===== src/rtl/exe_stage_md_pkg.sv =====
// Shared encodings for the execute stage: ALU control codes, forwarding selects
// and the mul/div sequencer state and operation types.
package exe_pkg;

  localparam int unsigned ALU_SLL   = 'h00;
  localparam int unsigned ALU_SRL   = 'h02;
  localparam int unsigned ALU_SRA   = 'h03;
  localparam int unsigned ALU_MFHI  = 'h10;
  localparam int unsigned ALU_MTHI  = 'h11;
  localparam int unsigned ALU_MFLO  = 'h12;
  localparam int unsigned ALU_MTLO  = 'h13;
  localparam int unsigned ALU_MULT  = 'h18;
  localparam int unsigned ALU_MULTU = 'h19;
  localparam int unsigned ALU_DIV   = 'h1A;
  localparam int unsigned ALU_DIVU  = 'h1B;
  localparam int unsigned ALU_ADD   = 'h20;
  localparam int unsigned ALU_SUB   = 'h22;
  localparam int unsigned ALU_AND   = 'h24;
  localparam int unsigned ALU_OR    = 'h25;
  localparam int unsigned ALU_XOR   = 'h26;
  localparam int unsigned ALU_NOR   = 'h27;
  localparam int unsigned ALU_SLT   = 'h2A;
  localparam int unsigned ALU_SLTU  = 'h2B;

  localparam logic [1:0] FWD_REG    = 2'd0;
  localparam logic [1:0] FWD_MEM    = 2'd1;
  localparam logic [1:0] FWD_EX     = 2'd2;
  localparam logic [1:0] FWD_EX_ALT = 2'd3;

  typedef enum logic [1:0] {IDLE, BUSY, DONE} md_state_t;
  typedef enum logic [1:0] {MD_MULT, MD_MULTU, MD_DIV, MD_DIVU} md_op_t;

endpackage


===== src/rtl/exe_stage_md_if.sv =====
// ID/EX-side inputs and EX/MEM-side outputs of the execute stage.
interface exe_stage_md_if #(
  parameter int unsigned XLEN      = 32,
  parameter int unsigned REG_BITS  = 5,
  parameter int unsigned CTRL_BITS = 6
);
  logic                 in_valid, in_ready, flush;
  logic [31:0]          instr_in, pc_in;
  logic [XLEN-1:0]      op_a_in, op_b_in, mem_fwd_data, mem_wdata_in;
  logic [1:0]           fwd_a, fwd_b;
  logic [4:0]           shamt_in;
  logic [CTRL_BITS-1:0] alu_ctrl_in;
  logic [REG_BITS-1:0]  wreg_in;
  logic                 reg_write_in, mem_read_in, mem_write_in;

  logic                 out_valid;
  logic [31:0]          instr_out, pc_out;
  logic [XLEN-1:0]      result_out, mem_wdata_out, hi_out, lo_out;
  logic [REG_BITS-1:0]  wreg_out;
  logic                 reg_write_out, mem_read_out, mem_write_out;
  logic [CTRL_BITS-1:0] alu_ctrl_out;
  logic                 md_busy;

  modport slave (
    input  in_valid, flush, instr_in, pc_in, op_a_in, op_b_in, fwd_a, fwd_b, mem_fwd_data,
           shamt_in, alu_ctrl_in, wreg_in, reg_write_in, mem_read_in, mem_write_in, mem_wdata_in,
    output in_ready, out_valid, instr_out, pc_out, result_out, wreg_out, reg_write_out,
           mem_read_out, mem_write_out, mem_wdata_out, alu_ctrl_out, hi_out, lo_out, md_busy
  );

  modport master (
    output in_valid, flush, instr_in, pc_in, op_a_in, op_b_in, fwd_a, fwd_b, mem_fwd_data,
           shamt_in, alu_ctrl_in, wreg_in, reg_write_in, mem_read_in, mem_write_in, mem_wdata_in,
    input  in_ready, out_valid, instr_out, pc_out, result_out, wreg_out, reg_write_out,
           mem_read_out, mem_write_out, mem_wdata_out, alu_ctrl_out, hi_out, lo_out, md_busy
  );
endinterface


===== src/rtl/exe_stage_md_md_unit.sv =====
// Iterative radix-2 multiply / restoring divide on operand magnitudes with a final sign fix.
// Occupies XLEN BUSY cycles plus one DONE cycle, during which hi/lo are valid.
module md_unit
  import exe_pkg::*;
#(
  parameter int unsigned XLEN = 32
) (
  input  logic            CLK,
  input  logic            RESET,
  input  logic            start,
  input  md_op_t          op,
  input  logic [XLEN-1:0] a,
  input  logic [XLEN-1:0] b,
  input  logic            abort,
  output logic            busy,
  output logic            done,
  output logic [XLEN-1:0] hi,
  output logic [XLEN-1:0] lo
);
  localparam int unsigned CW = $clog2(XLEN);

  md_state_t       state_q, state_d;
  md_op_t          op_q;
  logic [CW-1:0]   cnt;
  logic [XLEN-1:0] acc, q, mcand, a_q;
  logic            neg_q, neg_r, b_zero;

  logic            start_div, start_signed, a_neg, b_neg, is_div;
  logic [XLEN-1:0] mag_a, mag_b, quo, rem;
  logic [XLEN:0]   mul_sum, div_sh, div_trial;
  logic [2*XLEN-1:0] prod;

  assign start_div    = (op == MD_DIV) || (op == MD_DIVU);
  assign start_signed = (op == MD_MULT) || (op == MD_DIV);
  assign a_neg        = start_signed & a[XLEN-1];
  assign b_neg        = start_signed & b[XLEN-1];
  assign mag_a        = a_neg ? -a : a;
  assign mag_b        = b_neg ? -b : b;
  assign is_div       = (op_q == MD_DIV) || (op_q == MD_DIVU);

  // Multiply: acc:q is the shifting product, q holds the multiplier.
  // Divide: acc is the partial remainder, q shifts dividend out and quotient in.
  assign mul_sum   = {1'b0, acc} + (q[0] ? {1'b0, mcand} : '0);
  assign div_sh    = {acc, q[XLEN-1]};
  assign div_trial = div_sh - {1'b0, mcand};

  always_ff @(posedge CLK or negedge RESET) begin
    if (!RESET) begin
      state_q <= IDLE;
      op_q    <= MD_MULT;
      cnt     <= '0;
      acc     <= '0;
      q       <= '0;
      mcand   <= '0;
      a_q     <= '0;
      neg_q   <= 1'b0;
      neg_r   <= 1'b0;
      b_zero  <= 1'b0;
    end else begin
      state_q <= state_d;
      case (state_q)
        IDLE: if (start) begin
          op_q   <= op;
          a_q    <= a;
          b_zero <= (b == '0);
          neg_q  <= a_neg ^ b_neg;
          neg_r  <= a_neg;
          cnt    <= '0;
          acc    <= '0;
          q      <= start_div ? mag_a : mag_b;
          mcand  <= start_div ? mag_b : mag_a;
        end
        BUSY: begin
          cnt <= cnt + CW'(1);
          if (is_div) begin
            acc <= div_trial[XLEN] ? div_sh[XLEN-1:0] : div_trial[XLEN-1:0];
            q   <= {q[XLEN-2:0], ~div_trial[XLEN]};
          end else begin
            acc <= mul_sum[XLEN:1];
            q   <= {mul_sum[0], q[XLEN-1:1]};
          end
        end
        default: ;
      endcase
    end
  end

  always_comb begin
    state_d = state_q;
    case (state_q)
      IDLE:    if (start) state_d = BUSY;
      BUSY:    if (cnt == CW'(XLEN-1)) state_d = DONE;
      DONE:    state_d = IDLE;
      default: state_d = IDLE;
    endcase
    if (abort) state_d = IDLE;
  end

  always_comb begin
    prod = {acc, q};
    if (neg_q) prod = -prod;
    quo  = neg_q ? -q : q;
    rem  = neg_r ? -acc : acc;
    if (is_div) begin
      hi = b_zero ? a_q : rem;
      lo = b_zero ? '1  : quo;
    end else begin
      hi = prod[2*XLEN-1:XLEN];
      lo = prod[XLEN-1:0];
    end
  end

  assign busy = (state_q != IDLE);
  assign done = (state_q == DONE);

endmodule


===== src/rtl/exe_stage_md.sv =====
// Execute stage: operand forwarding, single-cycle ALU, HI/LO ownership and the EX/MEM register.
// Multiply/divide instructions are handed to md_unit and retire from its DONE cycle.
module exe_stage_md
  import exe_pkg::*;
#(
  parameter int unsigned XLEN      = 32,
  parameter int unsigned REG_BITS  = 5,
  parameter int unsigned CTRL_BITS = 6
) (
  input logic            CLK,
  input logic            RESET,
  exe_stage_md_if.slave  bus
);
  logic [XLEN-1:0]      op_a, op_b, alu_res, hi_q, lo_q, md_hi, md_lo;
  logic                 is_md, accept, md_start, md_done, md_retire, md_busy_w;
  logic                 is_mthi, is_mtlo;
  md_op_t               md_op;
  logic [31:0]          md_instr, md_pc;
  logic [REG_BITS-1:0]  md_wreg;
  logic                 md_rw;
  logic [CTRL_BITS-1:0] md_ctrl;

  assign bus.in_ready = !md_busy_w;
  assign bus.md_busy  = md_busy_w;
  assign bus.hi_out   = hi_q;
  assign bus.lo_out   = lo_q;
  assign accept       = bus.in_valid & bus.in_ready & !bus.flush;
  assign md_start     = accept & is_md;
  assign md_retire    = md_done & !bus.flush;

  always_comb begin
    case (bus.fwd_a)
      FWD_REG: op_a = bus.op_a_in;
      FWD_MEM: op_a = bus.mem_fwd_data;
      default: op_a = bus.result_out;
    endcase
    case (bus.fwd_b)
      FWD_REG: op_b = bus.op_b_in;
      FWD_MEM: op_b = bus.mem_fwd_data;
      default: op_b = bus.result_out;
    endcase
  end

  always_comb begin
    alu_res = '0;
    is_md   = 1'b0;
    is_mthi = 1'b0;
    is_mtlo = 1'b0;
    md_op   = MD_MULT;
    case (bus.alu_ctrl_in)
      CTRL_BITS'(ALU_ADD):   alu_res = op_a + op_b;
      CTRL_BITS'(ALU_SUB):   alu_res = op_a - op_b;
      CTRL_BITS'(ALU_AND):   alu_res = op_a & op_b;
      CTRL_BITS'(ALU_OR):    alu_res = op_a | op_b;
      CTRL_BITS'(ALU_XOR):   alu_res = op_a ^ op_b;
      CTRL_BITS'(ALU_NOR):   alu_res = ~(op_a | op_b);
      CTRL_BITS'(ALU_SLT):   alu_res = XLEN'($signed(op_a) < $signed(op_b));
      CTRL_BITS'(ALU_SLTU):  alu_res = XLEN'(op_a < op_b);
      CTRL_BITS'(ALU_SLL):   alu_res = op_b << bus.shamt_in;
      CTRL_BITS'(ALU_SRL):   alu_res = op_b >> bus.shamt_in;
      CTRL_BITS'(ALU_SRA):   alu_res = $signed(op_b) >>> bus.shamt_in;
      CTRL_BITS'(ALU_MFHI):  alu_res = hi_q;
      CTRL_BITS'(ALU_MFLO):  alu_res = lo_q;
      CTRL_BITS'(ALU_MTHI):  begin alu_res = op_a; is_mthi = 1'b1; end
      CTRL_BITS'(ALU_MTLO):  begin alu_res = op_a; is_mtlo = 1'b1; end
      CTRL_BITS'(ALU_MULT):  begin is_md = 1'b1; md_op = MD_MULT;  end
      CTRL_BITS'(ALU_MULTU): begin is_md = 1'b1; md_op = MD_MULTU; end
      CTRL_BITS'(ALU_DIV):   begin is_md = 1'b1; md_op = MD_DIV;   end
      CTRL_BITS'(ALU_DIVU):  begin is_md = 1'b1; md_op = MD_DIVU;  end
      default: ;
    endcase
  end

  md_unit #(.XLEN(XLEN)) u_md (
    .CLK   (CLK),
    .RESET (RESET),
    .start (md_start),
    .op    (md_op),
    .a     (op_a),
    .b     (op_b),
    .abort (bus.flush),
    .busy  (md_busy_w),
    .done  (md_done),
    .hi    (md_hi),
    .lo    (md_lo)
  );

  always_ff @(posedge CLK or negedge RESET) begin
    if (!RESET) begin
      hi_q <= '0;
      lo_q <= '0;
    end else if (md_retire) begin
      hi_q <= md_hi;
      lo_q <= md_lo;
    end else if (accept) begin
      if (is_mthi) hi_q <= op_a;
      if (is_mtlo) lo_q <= op_a;
    end
  end

  // Mul/div instructions are parked here until DONE, since EX/MEM carries bubbles meanwhile.
  always_ff @(posedge CLK or negedge RESET) begin
    if (!RESET) begin
      md_instr <= '0;
      md_pc    <= '0;
      md_wreg  <= '0;
      md_rw    <= 1'b0;
      md_ctrl  <= '0;
    end else if (md_start) begin
      md_instr <= bus.instr_in;
      md_pc    <= bus.pc_in;
      md_wreg  <= bus.wreg_in;
      md_rw    <= bus.reg_write_in;
      md_ctrl  <= bus.alu_ctrl_in;
    end
  end

  always_ff @(posedge CLK or negedge RESET) begin
    if (!RESET) begin
      bus.out_valid     <= 1'b0;
      bus.instr_out     <= '0;
      bus.pc_out        <= '0;
      bus.result_out    <= '0;
      bus.wreg_out      <= '0;
      bus.reg_write_out <= 1'b0;
      bus.mem_read_out  <= 1'b0;
      bus.mem_write_out <= 1'b0;
      bus.mem_wdata_out <= '0;
      bus.alu_ctrl_out  <= '0;
    end else if (accept && !is_md) begin
      bus.out_valid     <= 1'b1;
      bus.instr_out     <= bus.instr_in;
      bus.pc_out        <= bus.pc_in;
      bus.result_out    <= alu_res;
      bus.wreg_out      <= bus.wreg_in;
      bus.reg_write_out <= bus.reg_write_in;
      bus.mem_read_out  <= bus.mem_read_in;
      bus.mem_write_out <= bus.mem_write_in;
      bus.mem_wdata_out <= bus.mem_wdata_in;
      bus.alu_ctrl_out  <= bus.alu_ctrl_in;
    end else if (md_retire) begin
      bus.out_valid     <= 1'b1;
      bus.instr_out     <= md_instr;
      bus.pc_out        <= md_pc;
      bus.wreg_out      <= md_wreg;
      bus.reg_write_out <= md_rw;
      bus.mem_read_out  <= 1'b0;
      bus.mem_write_out <= 1'b0;
      bus.alu_ctrl_out  <= md_ctrl;
    end else begin
      bus.out_valid     <= 1'b0;
      bus.instr_out     <= '0;
      bus.reg_write_out <= 1'b0;
      bus.mem_read_out  <= 1'b0;
      bus.mem_write_out <= 1'b0;
    end
  end

endmodule


===== src/flat_wrapper.sv =====
// flat-port wrapper written by rule: the top's interface ports become plain ports
module exe_stage_md_flat import exe_pkg::*;
#(
  parameter int unsigned XLEN      = 32,
  parameter int unsigned REG_BITS  = 5,
  parameter int unsigned CTRL_BITS = 6
)
  (CLK, RESET, bus_in_valid, bus_flush, bus_instr_in, bus_pc_in, bus_op_a_in, bus_op_b_in, bus_fwd_a, bus_fwd_b, bus_mem_fwd_data, bus_shamt_in, bus_alu_ctrl_in, bus_wreg_in, bus_reg_write_in, bus_mem_read_in, bus_mem_write_in, bus_mem_wdata_in, bus_in_ready, bus_out_valid, bus_instr_out, bus_pc_out, bus_result_out, bus_wreg_out, bus_reg_write_out, bus_mem_read_out, bus_mem_write_out, bus_mem_wdata_out, bus_alu_ctrl_out, bus_hi_out, bus_lo_out, bus_md_busy);
  exe_stage_md_if #(.XLEN(XLEN), .REG_BITS(REG_BITS), .CTRL_BITS(CTRL_BITS)) bus_i ();
  input logic CLK;
  input logic RESET;
  input wire logic [$bits(bus_i.in_valid)-1:0] bus_in_valid;
  input wire logic [$bits(bus_i.flush)-1:0] bus_flush;
  input wire logic [$bits(bus_i.instr_in)-1:0] bus_instr_in;
  input wire logic [$bits(bus_i.pc_in)-1:0] bus_pc_in;
  input wire logic [$bits(bus_i.op_a_in)-1:0] bus_op_a_in;
  input wire logic [$bits(bus_i.op_b_in)-1:0] bus_op_b_in;
  input wire logic [$bits(bus_i.fwd_a)-1:0] bus_fwd_a;
  input wire logic [$bits(bus_i.fwd_b)-1:0] bus_fwd_b;
  input wire logic [$bits(bus_i.mem_fwd_data)-1:0] bus_mem_fwd_data;
  input wire logic [$bits(bus_i.shamt_in)-1:0] bus_shamt_in;
  input wire logic [$bits(bus_i.alu_ctrl_in)-1:0] bus_alu_ctrl_in;
  input wire logic [$bits(bus_i.wreg_in)-1:0] bus_wreg_in;
  input wire logic [$bits(bus_i.reg_write_in)-1:0] bus_reg_write_in;
  input wire logic [$bits(bus_i.mem_read_in)-1:0] bus_mem_read_in;
  input wire logic [$bits(bus_i.mem_write_in)-1:0] bus_mem_write_in;
  input wire logic [$bits(bus_i.mem_wdata_in)-1:0] bus_mem_wdata_in;
  output wire logic [$bits(bus_i.in_ready)-1:0] bus_in_ready;
  output wire logic [$bits(bus_i.out_valid)-1:0] bus_out_valid;
  output wire logic [$bits(bus_i.instr_out)-1:0] bus_instr_out;
  output wire logic [$bits(bus_i.pc_out)-1:0] bus_pc_out;
  output wire logic [$bits(bus_i.result_out)-1:0] bus_result_out;
  output wire logic [$bits(bus_i.wreg_out)-1:0] bus_wreg_out;
  output wire logic [$bits(bus_i.reg_write_out)-1:0] bus_reg_write_out;
  output wire logic [$bits(bus_i.mem_read_out)-1:0] bus_mem_read_out;
  output wire logic [$bits(bus_i.mem_write_out)-1:0] bus_mem_write_out;
  output wire logic [$bits(bus_i.mem_wdata_out)-1:0] bus_mem_wdata_out;
  output wire logic [$bits(bus_i.alu_ctrl_out)-1:0] bus_alu_ctrl_out;
  output wire logic [$bits(bus_i.hi_out)-1:0] bus_hi_out;
  output wire logic [$bits(bus_i.lo_out)-1:0] bus_lo_out;
  output wire logic [$bits(bus_i.md_busy)-1:0] bus_md_busy;
  assign bus_i.in_valid = bus_in_valid;
  assign bus_i.flush = bus_flush;
  assign bus_i.instr_in = bus_instr_in;
  assign bus_i.pc_in = bus_pc_in;
  assign bus_i.op_a_in = bus_op_a_in;
  assign bus_i.op_b_in = bus_op_b_in;
  assign bus_i.fwd_a = bus_fwd_a;
  assign bus_i.fwd_b = bus_fwd_b;
  assign bus_i.mem_fwd_data = bus_mem_fwd_data;
  assign bus_i.shamt_in = bus_shamt_in;
  assign bus_i.alu_ctrl_in = bus_alu_ctrl_in;
  assign bus_i.wreg_in = bus_wreg_in;
  assign bus_i.reg_write_in = bus_reg_write_in;
  assign bus_i.mem_read_in = bus_mem_read_in;
  assign bus_i.mem_write_in = bus_mem_write_in;
  assign bus_i.mem_wdata_in = bus_mem_wdata_in;
  assign bus_in_ready = bus_i.in_ready;
  assign bus_out_valid = bus_i.out_valid;
  assign bus_instr_out = bus_i.instr_out;
  assign bus_pc_out = bus_i.pc_out;
  assign bus_result_out = bus_i.result_out;
  assign bus_wreg_out = bus_i.wreg_out;
  assign bus_reg_write_out = bus_i.reg_write_out;
  assign bus_mem_read_out = bus_i.mem_read_out;
  assign bus_mem_write_out = bus_i.mem_write_out;
  assign bus_mem_wdata_out = bus_i.mem_wdata_out;
  assign bus_alu_ctrl_out = bus_i.alu_ctrl_out;
  assign bus_hi_out = bus_i.hi_out;
  assign bus_lo_out = bus_i.lo_out;
  assign bus_md_busy = bus_i.md_busy;
  exe_stage_md #(.XLEN(XLEN), .REG_BITS(REG_BITS), .CTRL_BITS(CTRL_BITS)) u_core (.CLK(CLK), .RESET(RESET), .bus(bus_i));
endmodule

===== config.mk =====
export PLATFORM = ihp-sg13g2
export DESIGN_NAME = exe_stage_md_flat
export DESIGN_NICKNAME = d
export VERILOG_FILES = /design/src/rtl/exe_stage_md_pkg.sv /design/src/rtl/exe_stage_md_if.sv /design/src/rtl/exe_stage_md_md_unit.sv /design/src/rtl/exe_stage_md.sv /design/src/flat_wrapper.sv
export SDC_FILE = /design/constraint.sdc
export NUM_CORES = 2
export LEC_CHECK = 0
export ABC_AREA = 0
export BUFFER_PORTS_ARGS = -buffer_cell sg13g2_buf_2
export CORE_MARGIN = 18
export CORE_UTILIZATION = 55
export DETAILED_ROUTE_END_ITERATION = 16
export PLACE_DENSITY = 0.83
export SYNTH_ARGS = -nofsm -noshare
export SYNTH_HDL_FRONTEND = slang
export SYNTH_SLANG_ARGS = --single-unit

===== constraint.sdc =====
create_clock -name CLK -period 4.9 [get_ports CLK]
set_input_delay 0.98 -clock CLK [delete_from_list [all_inputs] [get_ports CLK]]
set_output_delay 0.98 -clock CLK [all_outputs]
set_load 0.1 [all_outputs]

==> flow_summary_export.csv <==
group,metric,value,unit
outcome,outcome,"completed",
sta,slew_limit_headroom,0.7333,
drt,wl_per_cell,35.71,um
final_layout,layout_common_cells,"sg13g2_o21ai_1, sg13g2_buf_1, sg13g2_nand2_1, sg13g2_nor2_1, sg13g2_buf_2",
drt,detailedRoute.firstIterationViolations,4024,
grt,antenna_found_initial,0,
worst_hold_path,timing.hold.worst_endpoint,"u_core.md_ctrl[5]$_DFFE_PN0P_",
setup_path,timing.critical_path.required,5.08,ns
placement,placement.cell_area,0.06868,mm2
power,power.ir.vdd_worst,0.006872,V
sta,final.setup_skew,0.01600,ns
drt,totalWireLength,192000,um
clock_tree,number_of_cts_inserted_buffers,62,
floorplan,die_area,0.1466,mm2
sta,setup-violations-final,0,
drt,vias,39340,
sta,fanout_violations,0,
power,post-layout-total-power,15.59,mW
placement,dp.final_hpwl,154400,um
setup_path,worst_setup_path_end_kind,"register",
setup_path,critical_path.cell_chain,"buf_2, buf_1, mux2_1, mux2_1, or4_1, nor4_2, nand4_1, nor4_2, and4_1, and4_1, and2_1, and2_1, and3_2, nand2_1, nor2_2, nand3_1, a21oi_1, nand2_1, a221oi_1, a21o_1",
sta,tightest_slew,0.6688,ns
final_layout,final_layout_size_suffix_gt1_frac,0.09764,
floorplan,effective_utilization_at_floorplan,0.5553,
placement,gpl.final_weighted_congestion,0.6785,
grt,grt_usage,0.1624,
drt,remaining_drc_errors,0,
setup_path,critical_path.top_delay_family,"simple AND/OR/NAND/NOR gates",
run,max_cap_viol_count,0,
placement,buffer_ports.inserted,427,
clock_tree,clock_path_buffers,3,
worst_hold_path,hold_path_startpoint,"u_core.md_ctrl[5]$_DFFE_PN0P_",
sta,timing_max_transition_violations_final,0,
logic_synthesis,synth_top_cell_by_area,"sg13g2_dfrbpq_1",
setup_path,crit_arrival,4.70,ns
grt,global_route.overflow_total,0,
sta,postLayoutSetupSlackWorst,0.3789,ns
setup_path,path_depth_of_the_worst_reg2reg_path,20,
final_layout,stdcell_area,0.07163,mm2
sta,grt_setup_unrepaired,"no",
sta,timing.final.hold_violations,0,
logic_synthesis,syn_area_per_cell,13.40,um2
clock_tree,path_clk_slew,0.03,ns
setup_path,worst_reg2reg_path_startpoint,"u_core.u_md.q[31]$_DFFE_PN0P_",
power,power-per-cell-area,217.6,mW/mm2
drt,dr.pass1.iters,6,
sta,setup-tns-final,0,ns
clock_tree,cts_setup_buffers,0,
sta,final_min_period_over_clock_period,0.9227,
placement,place_ws,0.2466,ns
floorplan,core,0.1192,mm2
drt,ant_nets,0,
drt,vias_per_cell,7.316,
final_layout,number_of_diodes_added_for_antenna_fixing,0,
final_layout,final_common_cell,"sg13g2_o21ai_1",
grt,grt_first_pass_wirelength,280200,um
floorplan,rows,91,
final_layout,layout.nets,5594,
floorplan,taps,0,
clock_tree,tritoncts,"done",
final_layout,postLayoutCoreUtil,0.6009,
sta,final_period_minus_worst_setup_slack,4.521,ns
logic_synthesis,syn_inst,4939,
setup_path,timing_worst_setup_path_type,"primary input to register",
clock_tree,cts.hold.buffers_added,0,
grt,grt_max_degree,9,
floorplan,chip_height,382.9,um
setup_path,timing.critical_path.buf_inv,2,
logic_synthesis,synth.ff_latch_count,422,
clock_tree,tritoncts_num_sinks,422,
setup_path,worstSetupStartpointType,"primary input",
worst_hold_path,cell_count_of_the_worst_hold_path,1,
grt,vias_in_the_first_global_route,36720,
logic_synthesis,synth_top_area_frac,0.3123,
floorplan,floorplan.io_pins,428,
placement,placedCellCount,5311,
logic_synthesis,synth_flop_cell,"sg13g2_dfrbpq_1",
logic_synthesis,synthesis.nets,5158,
power,static-leakage-power,3394,nW
logic_synthesis,yosysWarningCount,1,
final_layout,synthToLayoutAreaGrowth,8.206,%
clock_tree,post_cts_resized,0,
sta,final_hold_slack,0.2804,ns
worst_hold_path,min-delay-path-class,"register to register",
setup_path,maximum_fanout_encountered_on_the_critical_timing_path,8,
clock_tree,cts_root_buffer,"sg13g2_buf_16",
setup_path,critical_path.slowest_cell,"sg13g2_nand4_1",
setup_path,rrSetupSlack,0.81,ns
setup_path,rr_endpoint,"u_core.u_md.acc[4]$_DFFE_PN0P_",
logic_synthesis,synthTopCellsByArea,"sg13g2_dfrbpq_1, sg13g2_mux2_1, sg13g2_o21ai_1",
setup_path,slowest_delay,0.42,ns
logic_synthesis,synth.cell_area,0.06620,mm2
logic_synthesis,yosysSeqAreaShare,0.3123,
logic_synthesis,yosys.cell_types.count,40,
clock_tree,clock_latency,0.30,ns
floorplan,die_width,382.9,um
clock_tree,ctsHtreeMaxLevel,3,
sta,achievable-frequency,221.2,MHz
final_layout,post_layout_cell_count,5377,
## layout make-up
type                            instances  area [um2]
Clock buffer                           65        2948
Multi-Input combinational cell       3669       38730
Clock inverter                          1       7.258
Fill cell                            6316       47580
Inverter                              198        1078
Sequential cell                       422       20670
Timing Repair Buffer                 1022        8199
## cell usage after synthesis, types with 31 or more instances
| cell | n |
|---|---|
| sg13g2_xnor2_1 | 282 |
| sg13g2_buf_4 | 51 |
| sg13g2_nor3_1 | 78 |
| sg13g2_nor2_1 | 464 |
| sg13g2_nand2_1 | 489 |
| sg13g2_dfrbpq_1 | 422 |
| sg13g2_nor2b_1 | 31 |
| sg13g2_nand4_1 | 40 |
| sg13g2_nor4_1 | 37 |
| sg13g2_inv_1 | 198 |
| sg13g2_and2_1 | 61 |
| sg13g2_a221oi_1 | 104 |
| sg13g2_mux2_1 | 358 |
| sg13g2_nand3_1 | 86 |
| sg13g2_or2_1 | 57 |
| sg13g2_buf_1 | 477 |
| sg13g2_a21o_1 | 66 |
| sg13g2_a22oi_1 | 239 |
| sg13g2_nand2b_1 | 100 |
| sg13g2_a21oi_1 | 395 |
| sg13g2_o21ai_1 | 624 |
| sg13g2_buf_2 | 98 |
| sg13g2_xor2_1 | 59 |
## per-layer routing
layer	wire length, um	vias to the layer above	GRT usage	part of all wire
Metal1	-	18080	-	-
Metal3	86490	2716	0.2629	0.45
Metal2	79570	18330	0.3675	0.41
Metal5	3088	-	0.005816	0.016
Metal4	22840	207	0.02504	0.12
## report_power, final
group / total (mW) / internal [mW] / switching (mW)
Clock: 3.01 / 1.93 / 1.08
Combinational: 6.40 / 2.28 / 4.12
Sequential: 6.18 / 5.63 / 0.545
## worst reg2reg max path: cells and delay by family, from the launching register on
| kind | cells | stage delay [ns] |
|---|---|---|
| simple gates | 6 | 1.20 |
| flops | 1 | 0.34 |
| buf+inv | 2 | 0.51 |
| xor+xnor | 1 | 0.11 |
| compound gates | 11 | 1.81 |
## registers in the layout (all words and copies together) (netlist names), 2 cells and up
signal,count
u_core.bus.alu_ctrl_out,6
u_core.bus.hi_out,32
u_core.bus.instr_out,32
u_core.bus.lo_out,32
u_core.bus.mem_wdata_out,32
u_core.bus.pc_out,32
u_core.bus.result_out,32
u_core.bus.wreg_out,5
u_core.md_ctrl,6
u_core.md_instr,32
u_core.md_pc,32
u_core.md_wreg,5
u_core.u_md.a_q,32
u_core.u_md.acc,32
u_core.u_md.cnt,5
u_core.u_md.mcand,32
u_core.u_md.q,32
u_core.u_md.state_q,2
## cells by family after synthesis
kind of cell	count (synthesis)	share of synthesized area
mux	365	0.1022
xor+xnor	341	0.07478
buf+inv	848	0.1027
simple gates	1531	0.1928
compound gates	1432	0.2152
flops	422	0.3123
## worst max-delay path by stage
| stage | from | end | cells after the start |
|---|---|---|---|
| floorplan | bus_fwd_b[0] | u_core.u_md.q[31]$_DFFE_PN0P_ | 23 |
| global placement | bus_fwd_b[0] | u_core.u_md.q[31]$_DFFE_PN0P_ | 20 |
| detailed placement | bus_fwd_a[0] | u_core.u_md.q[31]$_DFFE_PN0P_ | 21 |
| CTS | bus_fwd_a[0] | u_core.u_md.q[31]$_DFFE_PN0P_ | 21 |
| global route | bus_fwd_a[0] | u_core.u_md.q[30]$_DFFE_PN0P_ | 22 |
| finish | bus_fwd_b[0] | u_core.u_md.q[31]$_DFFE_PN0P_ | 20 |
Power figures use the tool's default switching activity.
